File: src/rtl/fifo_param.sv
// Parametrised synchronous FIFO for TLP buffering between producer and consumer.
// Registered read data with a read-valid strobe, occupancy count, runtime
// almost-full/almost-empty thresholds and a sticky overflow/underflow flag.
module fifo_param #(
   parameter int unsigned DATA_WIDTH = 4,
   parameter int unsigned ADDR_WIDTH = 3
) (
   input  logic                  clk,
   input  logic                  reset,
   input  logic [DATA_WIDTH-1:0] data_a,
   input  logic                  push,
   input  logic                  pop,
   input  logic [ADDR_WIDTH:0]   af_thr,
   input  logic [ADDR_WIDTH:0]   ae_thr,
   output logic [DATA_WIDTH-1:0] q_b,
   output logic                  valid,
   output logic [ADDR_WIDTH:0]   count,
   output logic                  full,
   output logic                  empty,
   output logic                  almost_full,
   output logic                  almost_empty,
   output logic                  error
);

   localparam int unsigned DEPTH = 1 << ADDR_WIDTH;
   localparam int unsigned CW    = ADDR_WIDTH + 1;

   logic [DATA_WIDTH-1:0] mem [DEPTH];
   logic [ADDR_WIDTH-1:0] wr_ptr;
   logic [ADDR_WIDTH-1:0] rd_ptr;
   logic [CW-1:0]         count_q;
   logic [DATA_WIDTH-1:0] q_q;
   logic                  valid_q;
   logic                  error_q;

   logic                  push_ok;
   logic                  pop_ok;
   logic                  overflow;
   logic                  underflow;

   // Acceptance decisions against the pre-edge state; a full FIFO accepts a
   // push only when a pop frees a slot on the same edge.
   always_comb begin
      push_ok   = push & (~full | pop);
      pop_ok    = pop & ~empty;
      overflow  = push & full & ~pop;
      underflow = pop & empty;
   end

   // Storage array; contents are deliberately not reset.
   always_ff @(posedge clk) begin
      if (push_ok) begin
         mem[wr_ptr] <= data_a;
      end
   end

   // Pointers wrap naturally at DEPTH; occupancy tracked in a separate counter.
   always_ff @(posedge clk) begin
      if (reset) begin
         wr_ptr  <= '0;
         rd_ptr  <= '0;
         count_q <= '0;
      end else begin
         if (push_ok) begin
            wr_ptr <= wr_ptr + ADDR_WIDTH'(1);
         end
         if (pop_ok) begin
            rd_ptr <= rd_ptr + ADDR_WIDTH'(1);
         end
         if (push_ok && !pop_ok) begin
            count_q <= count_q + CW'(1);
         end else if (pop_ok && !push_ok) begin
            count_q <= count_q - CW'(1);
         end
      end
   end

   // Registered read port: q_b holds between pops, valid marks a fresh word.
   always_ff @(posedge clk) begin
      if (reset) begin
         q_q     <= '0;
         valid_q <= 1'b0;
      end else begin
         valid_q <= pop_ok;
         if (pop_ok) begin
            q_q <= mem[rd_ptr];
         end
      end
   end

   // Sticky error: set on dropped push or empty pop, cleared only by reset.
   always_ff @(posedge clk) begin
      if (reset) begin
         error_q <= 1'b0;
      end else if (overflow || underflow) begin
         error_q <= 1'b1;
      end
   end

   // Status flags decode the current count; thresholds act in the same cycle.
   always_comb begin
      full         = (count_q == CW'(DEPTH));
      empty        = (count_q == '0);
      almost_full  = (count_q >= af_thr);
      almost_empty = (count_q <= ae_thr);
   end

   assign q_b   = q_q;
   assign valid = valid_q;
   assign count = count_q;
   assign error = error_q;

endmodule

File: config.mk
export PLATFORM = asap7
export DESIGN_NAME = fifo_param
export DESIGN_NICKNAME = d
export VERILOG_FILES = /design/src/rtl/fifo_param.sv
export SDC_FILE = /design/constraint.sdc
export NUM_CORES = 1
export LEC_CHECK = 0
export BUFFER_PORTS_ARGS = -buffer_cell BUFx2_ASAP7_75t_R
export CORE_MARGIN = 0.75
export CORE_UTILIZATION = 35
export CORNER = BC
export DETAILED_ROUTE_END_ITERATION = 16
export GPL_TIMING_DRIVEN = 0
export REMOVE_ABC_BUFFERS = 1
export SETUP_SLACK_MARGIN = 20.0
export SYNTH_ARGS = -nofsm -noshare
export SYNTH_HDL_FRONTEND = slang
export SYNTH_SLANG_ARGS = --single-unit
export TNS_END_PERCENT = 10
File: constraint.sdc
# times in ps, capacitances in fF
create_clock -name clk -period 280 [get_ports clk]
set_clock_uncertainty 5 [all_clocks]
set_input_delay 28 -clock clk [delete_from_list [all_inputs] [get_ports clk]]
set_output_delay 28 -clock clk [all_outputs]
set_load 3 [all_outputs]
### Word level (Yosys, flattened, before mapping)

Memory sizes are Yosys's and may differ from the RTL's. A register that Yosys moved wholly into a read port is not among the register bits.
Cells that the tools add are included.

| word-level totals | value |
|---|---|
| memories | 1 |
| bits of input ports | 16 |
| register bits after elaboration | 12 |
| output and inout port bits | 14 |
| RAM bits | 32 |
| logic and storage cells | 33 |

| operators by class | value |
|---|---|
| bitwise logic cells | 9 |
| muxes and demuxes | 4 |
| add/sub/neg operators | 4 |
| order comparisons | 2 |
| reductions and logical operators | 7 |
| equal/unequal tests | 1 |

Memories:

| name | depth | bits a word | read ports | clocked after memory_dff | write ports | line | source |
|---|---|---|---|---|---|---|---|
| mem | 8 | 4 | 1 | 1 | 1 | 28 | `logic [DATA_WIDTH-1:0] mem [DEPTH];` |

Operators with widths:

| kind | count |
|---|---|
| 4-bit two-way mux | 2 |
| 3-bit by 1-bit adder with 3-bit output, second input constant | 2 |
| 1-bit AND | 5 |
| 4-bit by 1-bit adder with 4-bit output, second input constant | 1 |
| 4-bit equality test, second input constant | 1 |
| 4-bit greater-or-equal comparator | 1 |
| 4-bit less-or-equal comparator | 1 |
| 4-bit zero test | 1 |
| 4-bit by 1-bit subtractor with 4-bit output, second input constant | 1 |
| 1-bit inverter | 3 |
| 1-bit logical AND | 2 |
| 1-bit zero test | 2 |
| 1-bit two-way mux | 2 |
| 2-bit nonzero test | 1 |
| 1-bit logical OR | 1 |
| 1-bit bitwise OR | 1 |

### Logic depth before layout (Yosys ltp)

Gate-level depths: netlist of the first run.

| logic depth | value |
|---|---|
| word-level depth | 8 |
| mapped depth | 9 |
| gate-level depth less buffers | 7 |

### Worst setup path after synthesis of the first run

OpenSTA, ideal clock, no wires.

| path | value |
|---|---|
| path type | register to register |
| start point | register count_q[1] (netlist: count[1]) |
| end point | register count_q[2] (netlist: count[2]) |
| arrival time | 196.7 ps |
| slack | 70.5 ps |
| cell stages (with the launch flop) | 10 |
| clock period less this slack | 209.5 ps |
| path through | DFFHQNx1 -> BUFx6f -> AND4x1 -> BUFx6f -> AO21x2 -> NAND2x1 -> FAx1 -> NOR2x1 -> AO22x1 -> AO21x1 |

| on the way | value |
|---|---|
| elaborated cells between the ends (all ways) | 16 |

RTL lines:

| element | line | source |
|---|---|---|
| from (decl) | 31 | `logic [CW-1:0] count_q;` |
| from (signal assigned) | 71 | `count_q <= count_q + CW'(1);` |
| from (signal assigned) | 73 | `count_q <= count_q - CW'(1);` |
| 4-bit zero test (*) | 103 | `empty = (count_q == '0);` |
| named net empty | 19 | `output logic empty,` |
| 1-bit inverter (*) | 45 | `pop_ok = pop & ~empty;` |
| 1-bit AND (*) | 45 |  |
| 1-bit zero test | 70 | `if (push_ok && !pop_ok) begin` |
| 1-bit logical AND | 70 |  |
| 4-bit two-way mux or 2-bit nonzero test (tied branches) | -- |  |

The timed path passes the listed nets; every way through them passes the cells marked *. The select of a mux whose other input is x is not followed.
A chain may end at the register's enable or synchronous reset.

### Worst setup path in the final report of the first run

| path | value |
|---|---|
| start point | register count_q[0] (netlist: count[0]) |
| end point | output almost_empty |

| on the way | value |
|---|---|
| cells in the longest elaborated chain, start to end | 1 |

Ends and longest elaborated chain:

| element | line | source |
|---|---|---|
| 4-bit less-or-equal comparator | 105 | `almost_empty = (count_q <= ae_thr);` |
| to (decl) | 21 | `output logic almost_empty,` |

No other way between the ends.

==> results of run 1 <==
## sequential cells by signal, indices dropped and copies added, names as in the netlist
register  flops
count         4
error         1
mem          32
q_b           4
rd_ptr        3
valid         1
wr_ptr        3
## cells by family after synthesis
group,count (synthesis),share of synthesized area (%)
xor+xnor,3,1.33
compound gates,79,23.1
fa+ha+maj,6,2.38
buf+inv,63,10.6
simple gates,94,23.9
flops,48,38.6
## final timing paths
kind	startpoint	endpoint	depth (start not counted)
worst max-delay path	count[0]$_SDFFE_PP0P_	almost_empty	5
worst min-delay path	data_a[0]	mem[7][0]$_DFFE_PP_	2
worst max register to register	rd_ptr[0]$_SDFFE_PP0P_	q_b[2]$_SDFFE_PP0P_	4
worst min register to register	mem[1][3]$_DFFE_PP_	mem[1][3]$_DFFE_PP_	2
## critical path, cell delays in order, from the launching register on
cell and delay, ps:
DFFHQNx1 64, OR2x2 25, MAJx2 20, MAJx2 20, MAJx2 19, BUFx2 17
## stage by stage
step | setup WS [ps] | hold slack, ps
after floorplan | 56.2 | 17.7
after global placement | 48.9 | 39.2
after detailed placement | 49.9 | 39.3
after CTS | 39.2 | 0.814
after global routing | 32.9 | 0.661
final | 40.0 | 1.92
## cells in the final DEF, fill, tap and decap left out
cell | Yosys | layout
OR2x2 | 4 | 4
AOI21x1 | 6 | 6
AO22x1 | 2 | 2
NOR2x1 | 13 | 13
AND4x1 | 3 | 3
OA21x2 | 3 | 3
AO21x1 | 36 | 36
OR4x1 | 2 | 2
INVx1 | 47 | 47
BUFx12 | 0 | 2
OR2x6 | 1 | 1
FAx1 | 1 | 1
NOR2x2 | 1 | 1
NAND3x2 | 1 | 1
AO21x2 | 2 | 2
XNOR2x2 | 2 | 2
AND2x2 | 9 | 9
AOI221x1 | 1 | 1
AND3x1 | 27 | 27
DFFHQNx1 | 48 | 48
AOI211x1 | 3 | 3
OR3x1 | 10 | 10
MAJx2 | 5 | 5
XOR2x2 | 1 | 1
NAND2x1 | 23 | 23
OA211x2 | 20 | 20
BUFx2 | 3 | 35
BUFx4f | 0 | 1
AO32x1 | 4 | 4
OAI21x1 | 2 | 2
## metal layers
metal / track usage [%] / up-vias / part of all wire (%)
M1: - / 1021 / -
M2: 13.7 / 1288 / 43
M3: 10.9 / 113 / 45
M4: 1.39 / 31 / 6.7
M5: 1.93 / 0 / 4.2
M6: 0 / 0 / 0
M7: 0 / - / 0
## power groups by stage
stage,clock network [W],registers [W],logic (W)
2_1_floorplan,0,0.000436,0.000314
3_3_place_gp,0,0.000446,0.000373
3_5_place_dp,0,0.000446,0.000375
4_1_cts,0.000168,0.000436,0.000376
5_1_grt,0.000174,0.000442,0.000394
6_report,0.000165,0.000435,0.000375
## layout make-up
type                    count  area (µm²)
clock buffers               8       0.948
well taps                  74        2.16
multi-input cells         182        18.4
repair buffers             30        2.19
flip-flops and latches     48        14.0
inverters                  47        2.06
fillers                   479        61.7
==> results_dict.tcl, run 1 <==
set metrics [dict create \
    status "finished, final reports clean" \
    wirelength_um 626 \
    placed_area_um2 38.7 \
    synth_seq_area_share_pct 38.6 \
    row_count 37 \
    vias 2453 \
    cap_violations 0 \
    ys_ff_latch 48 \
    grt_max_degree 36 \
    tightest_slew_ps 219 \
    ys.flop_type "DFFHQNx1" \
    drc_errors 0 \
    dieHeight_um 11.7 \
    io_buffers 29 \
    leakage_nw 24.1 \
    fin_cells 389 \
    grt_pass1_wl_um 1010 \
    clk_pin_slew_worst_paths_ps 32 \
    critPathMaxFanout 9 \
    dr.pass1.iters 2 \
    m2_length_um 272 \
    ctsHoldBuffers 1 \
    peakVddDrop_v 0.00619 \
    slew_viol_final 0 \
    drtIter0Drc 59 \
    place_hpwl_um 446 \
    relSlewSlack_pct 31.7 \
    synth.most_common_cell "DFFHQNx1" \
    via_per_inst 6.31 \
    fin_nets 331 \
    netlist_instances 293 \
    max_freq_mhz 4170 \
    rrSetupSlack_ps 49 \
    clock_power_share_pct 16.9 \
    track_usage_pct 5.72 \
    drive_gt1_share_pct 27.6 \
    fin_util_pct 39.2 \
    p_sw_w 0.000335 \
    worst_ep_required_time_ps 247 \
    total_power_w 0.000974 \
    hp-class "input pin to register" \
    synthDistinctLibCells 31 \
    die_x_um 11.7 \
    fin_crit_sh_pct 85.7 \
    synth_area_um2 36.2 \
    dieArea_um2 136 \
    tns_ps 0 \
    dr_wl_m3_um 284 \
    async_reset_ff_share_pct 0 \
    hold_violations 0 \
    p_int_w 0.000639 \
    insertion_delay_ps 41 \
    first_global_vias 2187 \
    syn2layout_area_growth_pct 9.66 \
    coreArea_um2 101 \
    gp_congestion 0.531 \
    p_sw_share_pct 34.4 \
    synth_top_area_share_pct 38.6 \
    power_density_mw_per_mm2 24500 \
    cts_buffers 5 \
    max-clock-path-buffers 2 \
    rsz0062_at_grt "no" \
    end_kind "output port" \
    cp.arrival_ps 207 \
    wl_m4_um 42 \
    start_util_pct 35.7 \
    synthTopCellsByArea "DFFHQNx1, AO21x1, AND3x1, OA211x2, INVx1" \
    diodes 0 \
    cp-start-kind "register" \
    yosys.area.top_type "DFFHQNx1" \
    drt-wirelength-per-cell_um 1.61 \
    yosys_warnings 1 \
    postLayoutCellArea_um2 39.7 \
    cts_max_level 2 \
    p_comb_share_pct 38.5 \
    gr-total-overflow 0 \
    synthTopCellsByCount "DFFHQNx1, INVx1, AO21x1" \
    clkSinkCount 48 \
    io_pins 30 \
    cts_tree "built" \
    worstSetupPathType "register to output port" \
    dp.cells 380 \
    synth_area_per_cell_um2 0.124 \
    setup-violations-final 0 \
    cts_setup_buffers 0 \
    ant_nets 0 \
    cts_resized 0 \
    cts-root-buf "BUFx2" \
    period_minus_slack_ps 240 \
    seq_power_share_pct 44.7 \
]
(Power assumes the default switching activity.)
==> run 2, diff against run 1 <==
--- a/config.mk
+++ b/config.mk
@@ -6,4 +6,5 @@
 export NUM_CORES = 1
 export LEC_CHECK = 0
+export ABC_CLOCK_PERIOD_IN_PS = 280
 export BUFFER_PORTS_ARGS = -buffer_cell BUFx2_ASAP7_75t_R
 export CORE_MARGIN = 0.75
==> constraint.sdc (replaced) <==
# times in ps, capacitances in fF
create_clock -name clk -period 280 [get_ports clk]
set_clock_uncertainty 5 [all_clocks]
set_input_delay 42 -clock clk [delete_from_list [all_inputs] [get_ports clk]]
set_output_delay 42 -clock clk [all_outputs]
set_load 3 [all_outputs]
==> run 2 against run 1 <==
Against the previous run: register-to-register slack barely moved; final cell count shrank 0.26%; design area is 0.15% lower; combinational power about the same; sequential cell count stayed put; critical path depth is the same; clock power about the same; worst hold slack improved by 12 ps; sequential share of layout area increased by 0.089 points; routed wire length grew 0.16%; fmax decreased by 3.9%; core utilization is 0.057 points lower; critical endpoint is now almost_full.
==> results_dict.tcl, run 2 (same netlist as run 1, synthesis figures left out) <==
set metrics [dict create \
    postLayoutCellArea_um2 39.7 \
    dieHeight_um 11.7 \
    cts-root-buf "BUFx2" \
    io_pins 30 \
    placed_area_um2 38.7 \
    cap_violations 0 \
    power_density_mw_per_mm2 24600 \
    cp-start-kind "register" \
    row_count 37 \
    dieArea_um2 136 \
    holdCritStartpoint "reset" \
    tightest_slew_ps 218 \
    coreArea_um2 101 \
    ant_nets 0 \
    cp.arrival_ps 203 \
    top_register "mem" \
    layout_common_cells "INVx1, DFFHQNx1, AO21x1" \
    drc_errors 0 \
    hold_violations 0 \
    fin_crit_sh_pct 89.2 \
    status "finished, final reports clean" \
    max-clock-path-buffers 2 \
    cts_max_level 2 \
    start_util_pct 35.7 \
    gr-total-overflow 0 \
    io_buffers 29 \
    tns_ps 0 \
    max_freq_mhz 4000 \
    vias 2414 \
    grt_max_degree 36 \
    hp-class "input pin to register" \
    end_kind "output port" \
    worst_ep_required_time_ps 233 \
    die_x_um 11.7 \
    reg2reg_from "rd_ptr[0]$_SDFFE_PP0P_" \
    dr.pass1.iters 4 \
    wirelength_um 627 \
    peakVddDrop_v 0.00620 \
    largest_reg_flops 32 \
    insertion_delay_ps 41 \
    fin_nets 330 \
    first_global_vias 2181 \
    leakage_nw 24.1 \
    cts_setup_buffers 0 \
    period_minus_slack_ps 250 \
    drtIter0Drc 55 \
    via_per_inst 6.22 \
    worstSetupPathType "register to output port" \
    gp_congestion 0.531 \
    multi_input_area_um2 18.4 \
    diodes 0 \
    fin_util_pct 39.1 \
    grt_pass1_wl_um 1010 \
    relSlewSlack_pct 31.7 \
    regArea_um2 14.0 \
    setup-violations-final 0 \
    clk_pin_slew_worst_paths_ps 32 \
    crit_path_start "count[1]$_SDFFE_PP0P_" \
    drt-wirelength-per-cell_um 1.62 \
    place_hpwl_um 446 \
    critPathMaxFanout 8 \
    drive_gt1_share_pct 27.7 \
    fillers 481 \
    cts_tree "built" \
    track_usage_pct 5.72 \
    cts_buffers 5 \
    clkSinkCount 48 \
    slew_viol_final 0 \
    syn2layout_area_growth_pct 9.50 \
    rsz0062_at_grt "no" \
]
[run 2: cell types whose count changed in the layout (fill, tap and decap cells not counted)]
cell      previous run  this run
DFFHQNx1            48        47
DFFHQNx2             0         1
BUFx2               35        34
[run 2: path summary, 6_finish.rpt]
path | end | slack [ps] | cells after the start
min reg2reg | mem[1][3]$_DFFE_PP_ | 41 | 2
max reg2reg | q_b[2]$_SDFFE_PP0P_ | 49 | 4
min | wr_ptr[2]$_SDFFE_PP0P_ | 14 | 2
max | almost_full | 30 | 5
[run 2: area by class of cell]
| cell class | instances | area share, % |
|---|---|---|
| Multi-Input combinational cell | 182 | 46.3 |
| Sequential cell | 48 | 35.3 |
| Tap cell | 74 | 5.44 |
| Clock buffer | 8 | 2.39 |
| Inverter | 47 | 5.18 |
| Timing Repair Buffer | 29 | 5.33 |
[run 2: where the power goes]
part,internal (W),switching [W]
sequential,0.000354,0.0000818
clock,0.0000815,0.0000833
combinational,0.000204,0.000171
total,0.000639,0.000336
[run 2: per-stage QoR]
stage | power, W | instances | setup slack [ps] | hold slack [ps]
floorplan | 0.000750 | 277 | 56.2 | 31.7
global placement | 0.000819 | 380 | 48.9 | 39.2
detailed placement | 0.000821 | 380 | 49.9 | 39.3
CTS | 0.000980 | 388 | 25.2 | 12.9
global route | 0.00101 | 388 | 23.1 | 12.8
finish | 0.000975 | 388 | 30.1 | 13.5
[run 2: per-layer routing]
| layer | wire, µm | vias to the layer above | GRT usage, % |
|---|---|---|---|
| M7 | 0 | - | 0 |
| M6 | 0 | 0 | 0 |
| M5 | 28 | 0 | 1.99 |
| M4 | 46 | 31 | 1.39 |
| M3 | 286 | 114 | 10.8 |
| M2 | 264 | 1250 | 13.7 |
| M1 | - | 1019 | - |
[run 2: worst max-delay path, stage by stage (launching register included)]
cell      delay, ps
DFFHQNx1         66
AO22x1           28
OAI21x1          10
MAJx2            22
MAJx2            19
BUFx2            17
[run 2: timing repair]
action,CTS,global route
setup endpoints to repair,0,1
hold buffers,0,0
gates resized for setup,0,1
==> run 3, diff against run 2 <==
- CORE_ASPECT_RATIO: unset -> 1.5
- CORE_UTILIZATION: 35 -> 55
- PLACE_DENSITY: unset -> 0.77
==> run 3 against run 2 <==
Against the previous run: setup slack got worse by 3.0 ps; sequential share of layout area decreased by 0.091 points; sequential power about the same; final cell count decreased by 0.52%; non-clock buffer count unchanged; design area increased by 0.26%; count of clock-buffer cells in the layout decreased by 1; register-to-register slack about the same; sequential cell count unchanged; routed wire length decreased by 5.9%; critical endpoint unchanged.
==> results_dict.tcl, run 3 (same netlist as run 1, synthesis figures left out) <==
set metrics [dict create \
    status "finished, final reports clean" \
    wl_m4_um 37 \
    drtIter0Drc 23 \
    dr.pass1.iters 4 \
    max-clock-path-buffers 2 \
    hold_violations 0 \
    slew_viol_final 0 \
    power_density_mw_per_mm2 25100 \
    gp_congestion 0.518 \
    cts-root-buf "BUFx2" \
    worstReg2RegEnd "count[2]$_SDFFE_PP0P_" \
    track_usage_pct 8.17 \
    peakVddDrop_v 0.00584 \
    postLayoutCellArea_um2 39.8 \
    io_buffers 29 \
    cts_buffers 5 \
    end_kind "output port" \
    crit_chain "AO22x1 > OAI21x1 > MAJx2 > MAJx2 > BUFx2" \
    fin_crit_sh_pct 90.3 \
    m2_length_um 218 \
    cp-start-kind "register" \
    leakage_nw 24.3 \
    path_depth 5 \
    insertion_delay_ps 42 \
    fin_util_pct 62.1 \
    worst_ep_required_time_ps 233 \
    fin_cells 386 \
    crit_end "almost_full" \
    die_x_um 8.13 \
    first_global_vias 2321 \
    rsz0062_at_grt "no" \
    syn2layout_area_growth_pct 9.78 \
    dieHeight_um 11.4 \
    wirelength_um 590 \
    cp.arrival_ps 206 \
    worstSetupPathType "register to output port" \
    cpMostUsedCell "MAJx2" \
    relSlewSlack_pct 34.6 \
    placed_area_um2 38.6 \
    max_stage_delay_ps 66 \
    cts_tree "built" \
    cts_max_level 2 \
    coreArea_um2 64.0 \
    critPathMaxFanout 8 \
    cp_top_family "flip-flops" \
    ctsHoldBuffers 0 \
    start_util_pct 56.6 \
    grt_max_degree 36 \
    vias 2402 \
    r2r_cells 7 \
    max_freq_mhz 3960 \
    grt_pass1_wl_um 1010 \
    gr-total-overflow 0 \
    place_hpwl_um 438 \
    diodes 0 \
    drive_gt1_share_pct 27.7 \
    final.setup.worst_slack_ps 27.2 \
    via_per_inst 6.22 \
    hp-class "input pin to register" \
    dieArea_um2 92.9 \
    tightest_slew_ps 209 \
    worstPathBufferInverterCount 1 \
    drt-wirelength-per-cell_um 1.53 \
    dr_wl_m3_um 319 \
    dp.cells 378 \
    reg2reg_from "count[1]$_SDFFE_PP0P_" \
    crit_path_start "count[1]$_SDFFE_PP0P_" \
    top_register "mem" \
    tns_ps 0 \
    io_pins 30 \
    setup-violations-final 0 \
    cap_violations 0 \
    fin_nets 330 \
    largest_reg_flops 32 \
    rrSetupSlack_ps 50 \
    dp_slack_ps 48.8 \
    period_minus_slack_ps 253 \
    slowest_stage "DFFHQNx1" \
    layout_common_cells "INVx1, DFFHQNx1, AO21x1" \
    ant_nets 0 \
    clk_pin_slew_worst_paths_ps 34 \
    clkSinkCount 48 \
    row_count 36 \
    drc_errors 0 \
]
-- run 3: cell count changes in the layout (fill, tap and decap cells not counted) --
cell    previous run  this run
BUFx12             2         1
BUFx24             0         1
BUFx4f             1         0
INVx3              0         1
-- run 3: power breakdown --
| group | leakage [nW] | internal (W) | switching [W] |
|---|---|---|---|
| combinational | 15.7 | 0.000203 | 0.000173 |
| sequential | 7.64 | 0.000354 | 0.0000804 |
| clock | 0.951 | 0.0000985 | 0.0000878 |
-- run 3: what timing repair did --
| action | CTS | global route |
|---|---|---|
| setup buffers | 0 | 0 |
| setup endpoints to repair | 0 | 1 |
| gates resized for setup | 0 | 1 |
| endpoints found under the hold margin | 0 | 0 |
-- run 3: layout make-up --
cell class	count	area [µm²]
Multi-Input combinational cell	182	18.4
Timing Repair Buffer	29	2.11
Clock inverter	1	0.0729
Sequential cell	48	14.0
Inverter	47	2.06
Tap cell	72	2.10
Clock buffer	7	1.04
Fill cell	372	24.3
-- run 3: worst min-delay path by stage --
stage	depth (start not counted)	startpoint	to	slack (ps)
detailed placement	2	mem[3][3]$_DFFE_PP_	mem[3][3]$_DFFE_PP_	40
global route	2	reset	wr_ptr[2]$_SDFFE_PP0P_	12
finish	2	reset	wr_ptr[2]$_SDFFE_PP0P_	13
global placement	2	mem[3][3]$_DFFE_PP_	mem[3][3]$_DFFE_PP_	39
floorplan	1	reset	count[3]$_SDFFE_PP0P_	32
CTS	2	reset	wr_ptr[2]$_SDFFE_PP0P_	13
-- run 3: per-stage QoR --
step / total power, W / hold WS [ps]
detailed placement: 0.000823 / 39.6
CTS: 0.00100 / 12.7
global placement: 0.000820 / 39.3
finish: 0.000997 / 13.3
floorplan: 0.000750 / 31.7
global route: 0.00103 / 11.7
-- run 3: metal layers --
metal	vias to the layer above	part of all wire (%)	GRT usage (%)
M4	19	6.3	1.73
M2	1276	37	16.8
M6	0	0	0
M5	0	2.5	2.52
M1	1019	-	-
M7	-	0	0
M3	88	54	18.2
-- run 3: worst register-to-register path: cells and delay by family, from the launching register on --
family / cells / stage delay [ps]
AOI/OAI and AO/OA: 3 / 61
adders and majority gates: 1 / 28
DFF: 1 / 66
and+or+nand+nor: 3 / 69
